## src/rtl/ss_scan8.sv

```systemverilog
// Eight-digit multiplexed seven-segment driver with per-frame snapshot,
// leading-zero blanking on the top three digits and registered pin outputs.
module ss_scan8 #(
  parameter int REFRESH_DIV = 100000
) (
  input  logic       clk,
  input  logic       reset,
  input  logic [3:0] data0,
  input  logic [3:0] data1,
  input  logic [3:0] data2,
  input  logic [3:0] data3,
  input  logic [3:0] data4,
  input  logic [3:0] data5,
  input  logic [3:0] data6,
  input  logic [3:0] data7,
  input  logic [7:0] dp_mask,
  input  logic       blank_lz,
  output logic [7:0] an,
  output logic [6:0] seg,
  output logic       dp,
  output logic       frame_tick
);

  localparam int PW = (REFRESH_DIV > 1) ? $clog2(REFRESH_DIV) : 1;
  localparam logic [PW-1:0] PLAST = PW'(REFRESH_DIV - 1);

  logic [PW-1:0] pcnt_reg;
  logic [2:0]    idx_reg;
  logic [3:0]    snap_reg [8];
  logic [7:0]    snap_mask_reg;
  logic          snap_blank_reg;

  logic [31:0]   live_bus;
  logic [3:0]    sel_digit [8];
  logic [7:0]    sel_mask;
  logic          sel_blank;
  logic          load_en;
  logic          term;
  logic          blank7, blank6, blank5;
  logic          digit_blank;
  logic [3:0]    cur_val;
  logic [6:0]    cur_seg;

  assign live_bus = {data7, data6, data5, data4, data3, data2, data1, data0};
  assign term     = (pcnt_reg == PLAST);
  assign load_en  = (idx_reg == 3'd0) && (pcnt_reg == '0);

  // The frame-start cycle shows live inputs so digit 0 matches what is captured.
  generate
    for (genvar gi = 0; gi < 8; gi++) begin : g_sel
      assign sel_digit[gi] = load_en ? live_bus[gi*4 +: 4] : snap_reg[gi];
    end
  endgenerate

  assign sel_mask  = load_en ? dp_mask  : snap_mask_reg;
  assign sel_blank = load_en ? blank_lz : snap_blank_reg;

  assign blank7  = sel_blank && (sel_digit[7] == 4'd0);
  assign blank6  = blank7 && (sel_digit[6] == 4'd0);
  assign blank5  = blank6 && (sel_digit[5] == 4'd0);
  assign cur_val = sel_digit[idx_reg];

  always_comb begin
    digit_blank = 1'b0;
    case (idx_reg)
      3'd7:    digit_blank = blank7;
      3'd6:    digit_blank = blank6;
      3'd5:    digit_blank = blank5;
      default: digit_blank = 1'b0;
    endcase
  end

  always_comb begin
    cur_seg = 7'h3F;
    case (cur_val)
      4'd0:    cur_seg = 7'h40;
      4'd1:    cur_seg = 7'h79;
      4'd2:    cur_seg = 7'h24;
      4'd3:    cur_seg = 7'h30;
      4'd4:    cur_seg = 7'h19;
      4'd5:    cur_seg = 7'h12;
      4'd6:    cur_seg = 7'h02;
      4'd7:    cur_seg = 7'h78;
      4'd8:    cur_seg = 7'h00;
      4'd9:    cur_seg = 7'h10;
      default: cur_seg = 7'h3F;
    endcase
  end

  always_ff @(posedge clk) begin
    if (reset) begin
      pcnt_reg       <= '0;
      idx_reg        <= 3'd0;
      snap_mask_reg  <= 8'h00;
      snap_blank_reg <= 1'b0;
      for (int i = 0; i < 8; i++) snap_reg[i] <= 4'd0;
      an             <= 8'hFF;
      seg            <= 7'h7F;
      dp             <= 1'b1;
      frame_tick     <= 1'b0;
    end else begin
      pcnt_reg <= term ? '0 : pcnt_reg + PW'(1);
      if (term) idx_reg <= idx_reg + 3'd1;
      if (load_en) begin
        for (int i = 0; i < 8; i++) snap_reg[i] <= live_bus[i*4 +: 4];
        snap_mask_reg  <= dp_mask;
        snap_blank_reg <= blank_lz;
      end
      an         <= ~(8'd1 << idx_reg);
      seg        <= digit_blank ? 7'h7F : cur_seg;
      dp         <= digit_blank | ~sel_mask[idx_reg];
      frame_tick <= load_en;
    end
  end

endmodule

```

## config.mk

```make
export PLATFORM = ihp-sg13g2
export DESIGN_NAME = ss_scan8
export DESIGN_NICKNAME = d
export VERILOG_FILES = /design/src/rtl/ss_scan8.sv
export SDC_FILE = /design/constraint.sdc
export NUM_CORES = 1
export LEC_CHECK = 0
export ABC_CLOCK_PERIOD_IN_PS = 1600
export BUFFER_PORTS_ARGS = -buffer_cell sg13g2_buf_2
export CORE_UTILIZATION = 40
export CTS_CLUSTER_DIAMETER = 120
export DETAILED_ROUTE_END_ITERATION = 8
export GPL_TIMING_DRIVEN = 0
export PLACE_DENSITY = 0.65
export SLEW_MARGIN = 20
export SYNTH_ARGS = -nofsm -noshare
export SYNTH_HDL_FRONTEND = slang
export SYNTH_SLANG_ARGS = --single-unit
```

## constraint.sdc

```tcl
create_clock -name clk -period 1.6 [get_ports clk]
set_clock_uncertainty 0.15 [all_clocks]
set_input_delay 0.32 -clock clk [delete_from_list [all_inputs] [get_ports clk]]
set_output_delay 0.32 -clock clk [all_outputs]
set_load 0.02 [all_outputs]
```

# Yosys cells after proc, flatten, opt, wreduce, memory -nomap -nowiden
# Memories as Yosys holds them, arrays and structs flattened. A register that Yosys moved wholly into a read port is not among the register bits.
# Cells that the tools add are included.
totals:
  regBits: 39
  mem_bits_rw: 32
  romBits: 112
  in_bits: 43
  out_inout_bits: 17
  elab_cells: 70
  memories: 2
op_classes:
  add_sub_neg: 2
  n_lt_le_gt_ge: 2
  n_eq_ne: 4
  shifts: 1
  mux: 29
  bitwise_logic: 12
  n_reduce_logical: 11
memory_table:
  columns: ["memory", "depth", "word_bits", "rd", "rd_ports_with_merged_regs", "write_ports", "line", "text"]
  rows:
  - ["(name not given)", 16, 7, 1, 1, 0, "75", "case (cur_val)"]
  - ["snap_reg", 8, 4, 8, 0, 8, "29", "logic [3:0] snap_reg [8];"]
op_table:
  columns: ["operator", "n"]
  rows:
  - ["4-bit 2-to-1 mux", 18]
  - ["17-bit by 1-bit adder with 17-bit output (second input constant)", 1]
  - ["17-bit == test (second input constant)", 1]
  - ["17-bit zero test", 1]
  - ["4-bit binary-select mux with 3-bit select", 1]
  - ["4-bit zero test", 3]
  - ["3-bit == test (second input constant)", 3]
  - ["1-bit OR", 9]
  - ["8-bit 2-to-1 mux", 1]
  - ["8-bit inverter", 1]
  - ["1-bit by 3-bit left shift with 8-bit output (first input constant)", 1]
  - ["1-bit 2-to-1 mux", 7]
  - ["4-bit >= comparator (second input constant)", 1]
  - ["1-bit logical AND", 4]
  - ["3-bit by 4-bit < comparator with 1-bit output (second input constant)", 1]
  - ["3-bit inverter with 4-bit output", 1]
  - ["2-bit OR reduction", 2]
  - ["3-bit by 1-bit adder with 3-bit output (second input constant)", 1]
  - ["1-bit binary-select mux with 3-bit select", 1]
  - ["3-bit zero test", 1]
  - ["1-bit case mux with 3 select lines", 1]
  - ["1-bit inverter", 1]

# Depth between registers and ports, before layout
# Gate-level depths: netlist (run 1).
depth:
  word_depth: 9
  mapped_depth: 13
  ltp_nobuf: 9

# Worst setup path before layout (run 1)
# Ideal clock, no wire load.
synth_path:
  path_type: "register to register"
  startpoint: "reg pcnt_reg[1]"
  endpoint: "reg pcnt_reg[16]"
  setup_time_ns: 0.120
  t_arrival_ns: 1.418
  required_ns: 1.330
  slack_ns: -0.088
  stages_incl_launch_ff: 10
  n_path_buf: 0
  synth_period_minus_slack_ns: 1.688
  path_cell_list: "dfrbpq_1 and4_1 and2_2 and4_1 and2_2 nand4_1 nor3_2 nand3_1 xor2_1 nor2_2"
synth_between:
  elab_chain_len: 2
  elab_cells_between_ends: 3
  classes_between: "add/sub (1); eq/ne (1); reduce/logical (1)"
synth_rtl:
  columns: ["item", "line", "text"]
  rows:
  - ["from (decl)", "27", "logic [PW-1:0] pcnt_reg;"]
  - ["from (signal assigned)", "102", "pcnt_reg <= term ? '0 : pcnt_reg + PW'(1);"]
  - ["parallel branches: the longest is 2 deep, another holds 17-bit by 1-bit adder with 17-bit output", null, null]
# Parallel ways; which one is timed is not known.
# A chain may end at the register's enable or synchronous reset.

# Final worst setup path (run 1)
layout_path:
  startpoint: "reg pcnt_reg[4]"
  endpoint: "reg seg[0]"
layout_between:
  elab_chain_len: 9
  elab_cells_between_ends: 22
  classes_between: "mux (13); reduce/logical (9)"
layout_rtl:
  columns: ["item", "line", "text"]
  rows:
  - ["17-bit zero test *", "46", "assign load_en = (idx_reg == 3'd0) && (pcnt_reg == '0);"]
  - ["1-bit logical AND *", "46", null]
  - ["4-bit 2-to-1 mux", "51", "assign sel_digit[gi] = load_en ? live_bus[gi*4 +: 4] : snap_reg[gi];"]
  - ["4-bit zero test", "58", "assign blank7 = sel_blank && (sel_digit[7] == 4'd0);"]
  - ["1-bit logical AND", "58", null]
  - ["1-bit logical AND", "59", "assign blank6 = blank7 && (sel_digit[6] == 4'd0);"]
  - ["1-bit logical AND", "60", "assign blank5 = blank6 && (sel_digit[5] == 4'd0);"]
  - ["1-bit case mux with 3 select lines", "65", "case (idx_reg)"]
  - ["2-bit OR reduction (no line)", null, null]
  - ["to (decl)", "19", "output logic [6:0] seg,"]
# Mark *: on every way between the ends. The rest lies on a longest branch, timed or not. The select of a mux whose other input is x is not followed.

==> results of run 1 <==
## Yosys cell counts (2+ instances only)
cell type,number
xor2_1,9
nor4_2,3
or2_1,2
buf_1,15
nor3_1,7
nor2_2,2
dfrbpq_1,78
mux4_1,10
nand3_1,7
nand2_1,79
o21ai_1,12
and4_1,2
and2_2,2
buf_2,5
xnor2_1,10
a21oi_1,44
nand2b_1,3
and2_1,3
nor3_2,2
or3_1,2
mux2_1,18
nor4_1,8
inv_1,10
nor2_1,31
buf_4,5
nor2b_1,19
## cell type report
class	count	area share, %
flip-flops and latches	78	36.5
clock inverters	2	0.104
plain buffers	24	4.45
multi-input cells	283	31.2
repair buffers	138	17.2
clock buffers	29	4.56
inverters	10	0.518
tie cells	78	5.39
## cell families after synthesis
group / share of synthesized area (%)
AOI/OAI and AO/OA: 7.56
and+or+nand+nor: 21.0
muxes: 9.80
buffers and inverters: 4.85
xor gates and xnor gates: 3.82
DFF: 52.9
other: 0.100
## tightest hold or removal path: cells and delay by family
family	cells	cell delay (ns)
simple gates	1	0.04
buf+inv	1	0.07
compound gates	1	0.05
## power by group
part	total, uW	internal, uW	switching (uW)
Combinational	958	566	392
Sequential	2810	2770	42.7
Clock	1380	841	539
Total	5150	4180	974
## stage by stage
step	setup slack (ns)	total power [uW]	util [%]	instances	hold slack, ns
3_3_place_gp	-0.380	3360	46.9	534	0.134
2_1_floorplan	-0.0545	3210	-	476	0.123
5_1_grt	-0.468	5330	59.3	642	-0.00115
4_1_cts	-0.330	5040	56.1	618	0.000196
3_5_place_dp	-0.794	3400	47.9	557	0.138
6_report	-0.399	5150	59.3	642	0.0194
## routing by layer
layer,track usage [%],wire (um)
Metal5,0,25
Metal4,0.255,432
Metal3,11.0,6310
Metal2,18.7,8760
## final timing paths
check / from / to / slack, ns / depth (start not counted)
min: data2[0] / snap_reg[0][8] / 0.02 / 3
max: pcnt_reg[4] / seg[0] / -0.40 / 14
max reg2reg: pcnt_reg[4] / seg[0] / -0.40 / 14
min reg2reg: pcnt_reg[0] / pcnt_reg[0] / 0.14 / 1
## what timing repair did
item	4_1_cts	5_1_grt
hold buffers	3	11
endpoints found under the setup margin	64	49
resized for setup	116	37
pin swaps	31	20
setup buffers	30	16
hold endpoints to repair	3	11
==> flow_metrics.py, run 1 <==
metrics = {
    "outcome": {
        "status": "complete, but fails checks",
        "violations": "max-fanout violations, negative setup slack",
    },
    "global_route": {
        "grt_max_degree": 17,
        "overflow": 0,
        "first_global_vias": 3624,
        "track_usage_pct": 7.26,
        "grt_pass1_wl_um": 23600,
        "antenna_found_initial": 0,
    },
    "cells_and_area": {
        "layout.nets": 673,
        "largest_reg_flops": 32,
        "layout_commonest_cell": "tiehi",
        "fill_cells": 918,
        "seqCellArea_um2": 3840,
        "final_cell_mix": "tiehi, buf_2, dfrbpq_1, nand2_1, buf_1",
        "syn2layout_area_growth_pct": 45.5,
        "final_cell_area_um2": 10500,
        "drive_gt1_share_pct": 29.8,
        "multi_input_area_um2": 3280,
        "antenna_cells": 0,
    },
    "floorplanning": {
        "io_pins": 60,
        "die_w_um": 169,
        "dieArea_um2": 28700,
        "die_y_um": 169,
        "core_um2": 17700,
        "start_util_pct": 40.8,
        "num_tap_cells": 0,
        "rows": 35,
    },
    "sta": {
        "setup_violations": 36,
        "drv_fanout": 1,
        "timing.fmax_ghz": 0.500,
        "period_minus_slack_ns": 2.00,
        "fin_tns_setup_ns": -5.12,
        "finalHoldViolations": 0,
        "fin_crit_sh_pct": 125,
        "worstMarginPinSlew_ns": 0.273,
        "slew_headroom_pct": 89.1,
        "setup_slack_ns": -0.399,
        "rsz0062_at_grt": "true",
        "slew_violations": 0,
    },
    "synth": {
        "synth_seq_cells": 78,
        "ys_types": 37,
        "synth_area_um2": 7220,
        "ys.warnings.count": 1,
        "syn_inst": 399,
        "yosysTopAreaCellShare_pct": 52.9,
        "ys.flop_type": "dfrbpq_1",
        "yosysSeqAreaShare_pct": 52.9,
        "yosys-top-cells-area": "dfrbpq_1, nand2_1, a21oi_1, mux4_1, mux2_1",
        "syn_avg_cell_area_um2": 18.1,
        "yosys.area.top_type": "dfrbpq_1",
    },
    "setup_path": {
        "cp_max_fo": 7,
        "path_class": "reg -> reg",
        "crit_path_end_kind": "flop",
        "crit_buf_inv": 5,
        "path_cells": "nor4_2, nand2_2, or3_1, buf_8, buf_16, buf_16, nor3_2, nor4_2, or3_1, buf_8, buf_1, a21oi_1, nor2_1, o21ai_1",
        "cp-start-kind": "flop",
        "cp.arrival_ns": 2.05,
        "critPathRequiredTime_ns": 1.65,
        "crit_family": "simple AND/OR/NAND/NOR gates",
        "crit_path_top_delay_cell": "dfrbpq_1",
        "worst_path_largest_cell_delay_ns": 0.21,
    },
    "drt": {
        "viasPerCell": 5.40,
        "routedWlPerCell_um": 24.2,
        "antenna_left": 0,
        "drt_wl_total_um": 15500,
        "drcViolationCount": 0,
        "vias": 3467,
        "dr.pass1.iters": 4,
        "drt_iter0_drc": 176,
    },
    "power": {
        "p_per_area_nw_per_um2": 490,
        "irDropWorstVdd_mv": 12.7,
        "p_leak_uw": 0.533,
    },
    "clocking": {
        "cts_root_buf": "buf_4",
        "cts_made_buffers": 17,
        "cts.clk_slew.worst_paths_ns": 0.03,
        "clk_latency_ns": 0.34,
        "cts_tree": "done",
        "htree_levels": 4,
        "clock_sinks": 78,
        "clockBufferDepth": 2,
    },
    "hold_path": {
        "min_path_type": "in -> reg",
    },
    "place": {
        "dp.final_hpwl_um": 10800,
        "gp_congestion": 0.508,
        "port-buffer-count": 58,
        "placed_cell_area_um2": 8480,
    },
    "job": {
        "max_cap_viol_count": 0,
    },
}
(Power assumes the default switching activity.)
==> run 2, diff against run 1 <==
--- a/config.mk
+++ b/config.mk
@@ -7,6 +7,7 @@
 export LEC_CHECK = 0
 export ABC_CLOCK_PERIOD_IN_PS = 1600
 export BUFFER_PORTS_ARGS = -buffer_cell sg13g2_buf_2
+export CORE_MARGIN = 22
 export CORE_UTILIZATION = 40
 export CTS_CLUSTER_DIAMETER = 120
 export DETAILED_ROUTE_END_ITERATION = 8
==> run 2 against run 1 <==
- the flow still finishes with violations (max-fanout violations, negative setup slack)
- register-to-register slack improved by 0.02 ns
- cell area rose by 0.10%
- maximum frequency grew 0.92%
- clock power barely moved
- final cell count rose by 2.5%
- non-clock buffer count is 16 higher
- first-iteration DRC count fell by 24%
- worst setup slack improved by 0.018 ns
- utilization is 0.061 points higher
- global-route usage down 0.69 points
- critical path type unchanged
- largest cell class unchanged
- largest power group unchanged
==> flow_metrics.py, run 2 (synthesis results as in run 1) <==
metrics = {
    "outcome": {
        "status": "complete, but fails checks",
        "violations": "max-fanout violations, negative setup slack",
    },
    "setup_path": {
        "critPathRequiredTime_ns": 1.66,
        "path_class": "reg -> reg",
        "cp-start-kind": "flop",
        "crit_path_end_kind": "flop",
        "cp_max_fo": 8,
        "cp.arrival_ns": 2.04,
    },
    "sta": {
        "rsz0062_at_grt": "true",
        "slew_headroom_pct": 88.9,
        "holdWs_ns": 0.0119,
        "slew_violations": 0,
        "worstMarginPinSlew_ns": 0.278,
        "fin_crit_sh_pct": 124,
        "setup_slack_ns": -0.381,
        "timing.fmax_ghz": 0.505,
        "period_minus_slack_ns": 1.98,
        "finalHoldViolations": 0,
        "setup_violations": 21,
        "drv_fanout": 1,
    },
    "drt": {
        "drt_wl_total_um": 15900,
        "drt_iter0_drc": 134,
        "routedWlPerCell_um": 24.2,
        "antenna_left": 0,
        "wl_metal3_um": 6520,
        "viasPerCell": 5.34,
        "drcViolationCount": 0,
        "dr.pass1.iters": 4,
        "wl_metal4_um": 308,
        "vias": 3512,
        "top_layer_used": "Metal4",
        "wl_metal2_um": 9100,
    },
    "cells_and_area": {
        "syn2layout_area_growth_pct": 45.6,
        "finalNonFillerCells": 658,
        "drive_gt1_share_pct": 29.2,
        "layout_commonest_cell": "tiehi",
        "layout.nets": 689,
        "largest_reg_flops": 32,
        "final_cell_mix": "tiehi, buf_2, dfrbpq_1, nand2_1, buf_1",
        "antenna_cells": 0,
    },
    "clocking": {
        "cts_tree": "done",
        "cts_made_buffers": 17,
        "cts_root_buf": "buf_4",
        "clock_sinks": 78,
        "clockBufferDepth": 2,
        "clk_latency_ns": 0.34,
        "htree_levels": 4,
        "cts.clk_slew.worst_paths_ns": 0.03,
    },
    "global_route": {
        "grt_max_degree": 17,
        "overflow": 0,
        "grt_pass1_wl_um": 23100,
        "track_usage_pct": 6.57,
        "first_global_vias": 3564,
        "antenna_found_initial": 0,
    },
    "floorplanning": {
        "start_util_pct": 40.8,
        "rows": 35,
        "io_pins": 60,
        "die_y_um": 178,
        "dieArea_um2": 31800,
        "die_w_um": 178,
        "num_tap_cells": 0,
        "core_um2": 17700,
    },
    "place": {
        "placed_cells": 557,
        "port-buffer-count": 58,
        "pre_cts_ws_ns": -0.759,
        "gp_congestion": 0.523,
        "dp.final_hpwl_um": 11000,
    },
    "power": {
        "p_per_area_nw_per_um2": 485,
        "irDropWorstVdd_mv": 5.82,
        "p_leak_uw": 0.525,
        "power_uw": 5100,
    },
    "hold_path": {
        "min_path_type": "in -> reg",
    },
    "job": {
        "max_cap_viol_count": 0,
    },
}
[run 2: changes by cell type in the layout (fill, tap and decap cells not counted), moves of 3 or more]
cell	before	now
buf_16	16	11
buf_2	70	77
dlygate4sd3_1	14	19
buf_1	55	62
nand2_1	60	65
nand2_2	20	15
buf_8	27	30
[run 2: final timing paths]
| path | start | to | slack [ns] | cells past startpoint |
|---|---|---|---|---|
| worst max register to register | pcnt_reg[4] | seg[3] | -0.38 | 14 |
| worst min-delay path | data7[0] | snap_reg[1][12] | 0.01 | 3 |
| worst min register to register | snap_reg[1][2] | snap_reg[1][2] | 0.15 | 2 |
| worst max-delay path | pcnt_reg[4] | seg[3] | -0.38 | 14 |
[run 2: final cells by class]
class / instances / area, um2
Multi-Input combinational cell: 283 / 3260
Timing Repair Buffer: 155 / 1940
Clock inverter: 2 / 10.9
Buffer: 23 / 363
Inverter: 10 / 59.9
Fill cell: 940 / 7200
Clock buffer: 29 / 479
Tie cell: 78 / 566
Sequential cell: 78 / 3840
[run 2: through the flow]
| stage | area, um2 | TNS [ns] | utilization [%] |
|---|---|---|---|
| final | 10500 | -3.30 | 59.4 |
| after global routing | 10500 | -5.13 | 59.4 |
| after CTS | 9690 | -3.09 | 54.7 |
| after detailed placement | 8480 | -23.94 | 47.9 |
| after global placement | 8310 | -12.75 | 46.9 |
| after floorplan | 7790 | -0.278 | - |
[run 2: layer usage]
layer	GRT usage, %	vias up
Metal5	0	-
Metal4	0	0
Metal3	9.95	62
Metal2	17.2	1599
Metal1	-	1851
[run 2: worst max-delay path, cell delays in order (launching register included)]
cell and delay (ns):
dfrbpq_2 0.20, nor4_2 0.16, nand2_2 0.09, or3_1 0.17, buf_8 0.09, buf_16 0.07, buf_16 0.08, nor3_2 0.09
nor4_2 0.05, or3_1 0.19, buf_8 0.10, buf_16 0.07, and2_1 0.08, o21ai_1 0.14, nand3_1 0.11
[run 2: power breakdown]
group / total (uW) / switching [uW] / internal, uW
registers: 2810 / 40.5 / 2770
logic: 902 / 382 / 520
clock network: 1390 / 546 / 842
total: 5100 / 969 / 4130
[run 2: what timing repair did]
action / in CTS / in global routing
endpoints found under the hold margin: 5 / 14
hold buffers: 5 / 14
setup buffers: 29 / 30
pin swaps: 18 / 30
gates resized for setup: 81 / 65
setup endpoints to repair: 63 / 42
==> run 3, diff against run 2 <==
--- a/config.mk
+++ b/config.mk
@@ -5,14 +5,16 @@
 export SDC_FILE = /design/constraint.sdc
 export NUM_CORES = 1
 export LEC_CHECK = 0
+export ABC_AREA = 1
 export ABC_CLOCK_PERIOD_IN_PS = 1600
 export BUFFER_PORTS_ARGS = -buffer_cell sg13g2_buf_2
 export CORE_MARGIN = 22
-export CORE_UTILIZATION = 40
+export CORE_UTILIZATION = 53
+export CTS_BUF_LIST = sg13g2_buf_8
 export CTS_CLUSTER_DIAMETER = 120
 export DETAILED_ROUTE_END_ITERATION = 8
 export GPL_TIMING_DRIVEN = 0
-export PLACE_DENSITY = 0.65
+export PLACE_DENSITY = 0.83
 export SLEW_MARGIN = 20
 export SYNTH_ARGS = -nofsm -noshare
 export SYNTH_HDL_FRONTEND = slang
==> run 3 against run 2 <==
- the run still ends with max-fanout violations, negative setup slack unresolved
- die area decreased by 20%
- largest cell class unchanged
- global-route usage increased by 2.1 points
- register-to-register slack got worse by 0.07 ns
==> flow_metrics.py, run 3 <==
metrics = {
    "outcome": {
        "status": "complete, but fails checks",
        "violations": "max-fanout violations, negative setup slack",
    },
    "setup_path": {
        "cp.arrival_ns": 2.01,
        "worst_path_largest_cell_delay_ns": 0.21,
        "crit_path_end_kind": "flop",
        "path_class": "reg -> reg",
        "crit_top_cell": "buf_16",
        "crit_family": "simple AND/OR/NAND/NOR gates",
        "cp_max_fo": 7,
        "critPathRequiredTime_ns": 1.56,
        "crit_path_top_delay_cell": "dfrbpq_1",
        "cp-start-kind": "flop",
        "crit_buf_inv": 9,
        "path_cells": "nor2_2, nand2_2, nor2_2, nand3_1, buf_4, buf_16, buf_16, buf_16, buf_16, buf_16, buf_16, buf_16, buf_1, o21ai_1, nor2_1, nor4_2, nor2_2, nand2_1",
    },
    "sta": {
        "worstMarginPinSlew_ns": 0.250,
        "setup_violations": 37,
        "drv_fanout": 1,
        "period_minus_slack_ns": 2.05,
        "slew_violations": 0,
        "timing.fmax_ghz": 0.487,
        "slew_headroom_pct": 90.0,
        "setup_slack_ns": -0.451,
        "rsz0062_at_grt": "true",
        "fin_crit_sh_pct": 128,
        "finalHoldViolations": 0,
        "holdWs_ns": 0.110,
    },
    "synth": {
        "yosys.area.top_type": "dfrbpq_1",
        "yosysSeqAreaShare_pct": 54.1,
        "synth_seq_cells": 78,
        "yosysMostFrequentCell": "nand2_1",
        "ys.warnings.count": 1,
        "ys.flop_type": "dfrbpq_1",
        "synth_area_um2": 7060,
        "yosys-top-cells-area": "dfrbpq_1, nand2_1, nor2_1, o21ai_1, inv_1",
        "synthTopCellsByCount": "nand2_1, dfrbpq_1, nor2_1",
        "syn_inst": 478,
        "ys_types": 27,
        "yosysTopAreaCellShare_pct": 54.1,
        "syn_avg_cell_area_um2": 14.8,
    },
    "clocking": {
        "clk_latency_ns": 0.23,
        "cts_root_buf": "buf_8",
        "clockBufferDepth": 2,
        "cts_hold_buf": 0,
        "htree_levels": 4,
        "cts_made_buffers": 17,
        "cts.clk_slew.worst_paths_ns": 0.03,
        "cts_tree": "done",
        "clock_sinks": 78,
    },
    "cells_and_area": {
        "fill_cells": 560,
        "antenna_cells": 0,
        "fin_util_pct": 75.5,
        "layout.nets": 740,
        "final_cell_mix": "tiehi, buf_2, dfrbpq_1, inv_1, nand2_1",
        "drive_gt1_share_pct": 28.0,
        "layout_commonest_cell": "tiehi",
        "syn2layout_area_growth_pct": 39.6,
        "largest_reg_flops": 32,
        "finalNonFillerCells": 710,
    },
    "power": {
        "p_leak_uw": 0.274,
        "p_per_area_nw_per_um2": 499,
        "irDropWorstVdd_mv": 8.74,
    },
    "floorplanning": {
        "start_util_pct": 54.1,
        "core_um2": 13100,
        "die_y_um": 159,
        "rows": 30,
        "io_pins": 60,
        "dieArea_um2": 25400,
        "num_tap_cells": 0,
        "die_w_um": 159,
    },
    "drt": {
        "drt_wl_total_um": 17300,
        "routedWlPerCell_um": 24.3,
        "vias": 4000,
        "drt_iter0_drc": 334,
        "dr.pass1.iters": 5,
        "antenna_left": 0,
        "viasPerCell": 5.63,
        "drcViolationCount": 0,
    },
    "place": {
        "dp.final_hpwl_um": 11300,
        "gp_congestion": 0.523,
        "placed_cells": 630,
        "port-buffer-count": 58,
        "pre_cts_ws_ns": -1.42,
    },
    "hold_path": {
        "min_path_type": "in -> reg",
    },
    "global_route": {
        "first_global_vias": 3823,
        "antenna_found_initial": 0,
        "grt_pass1_wl_um": 24900,
        "grt_max_degree": 17,
        "track_usage_pct": 8.62,
        "overflow": 0,
    },
    "job": {
        "max_cap_viol_count": 0,
    },
}
[run 3: changes by cell type after synthesis, sizes merged, moves of 11 or more]
cell,delta
a21oi,-31
a22oi,+16
o21ai,+23
mux2,-17
nand2,+20
nor2,+37
nand2b,+18
nand3,+11
inv,+49
[run 3: worst reg2reg max path, stage by stage, from the launching register on]
cell      delay, ns
dfrbpq_1       0.21
nor2_2         0.10
nand2_2        0.06
nor2_2         0.07
nand3_1        0.11
buf_4          0.11
buf_16         0.08
buf_16         0.07
buf_16         0.07
buf_16         0.07
buf_16         0.07
buf_16         0.07
buf_16         0.07
buf_1          0.07
o21ai_1        0.19
nor2_1         0.09
nor4_2         0.16
nor2_2         0.06
nand2_1        0.04
[run 3: routing by layer]
layer | routed length, um | global-route usage (%) | share of wire (%) | vias to the layer above
Metal2 | 9030 | 23.1 | 52 | 1803
Metal3 | 6730 | 12.4 | 39 | 229
Metal1 | - | - | - | 1966
Metal4 | 1490 | 0.357 | 8.6 | 2
Metal5 | 5 | 0 | 0.029 | -
[run 3: timing repair]
item | 4_1_cts | 5_1_grt
setup buffers | 44 | 16
setup endpoints to repair | 54 | 44
resized for setup | 76 | 58
pin swaps | 24 | 35
[run 3: where the power goes]
group	total, uW	switching, uW	internal [uW]
combinational	751	393	358
clock	1360	556	801
sequential	2810	30.9	2780
[run 3: cell type report]
type	count	area (um2)	share of cell area [%]
clock inverter	15	81.6	0.828
timing repair buffer	124	1350	13.7
inverter	59	330	3.35
multi-input combinational	323	3010	30.5
buffer	16	287	2.91
tie	78	566	5.74
sequential	78	3840	38.9
clock buffer	17	401	4.07
[run 3: kinds of logic (layout without fill, tap and decap cells)]
logic type	after synthesis	count (layout)	synth area share (%)
AO/OA/AOI/OAI	65	65	8.86
multiplexers	1	1	0.257
flip-flops	78	78	54.1
AND/OR/NAND/NOR	257	257	29.6
other	1	78	0.103
buffers and inverters	76	231	7.12
[run 3: final timing paths]
kind               start              to  slack, ns  cells past startpoint
max          pcnt_reg[5]              dp      -0.45                     18
min reg2reg  pcnt_reg[0]     pcnt_reg[0]       0.14                      1
min             data0[0]  snap_reg[0][0]       0.11                      3
max reg2reg  pcnt_reg[5]              dp      -0.45                     18
[run 3: stage by stage]
step | cell area [um2] | setup TNS [ns] | power (uW)
CTS | 9610 | -8.36 | 4850
detailed placement | 8300 | -39.14 | 3320
finish | 9860 | -9.26 | 4920
floorplan | 7650 | -0.374 | 3150
global placement | 8170 | -7.33 | 3280
global route | 9860 | -12.73 | 5060
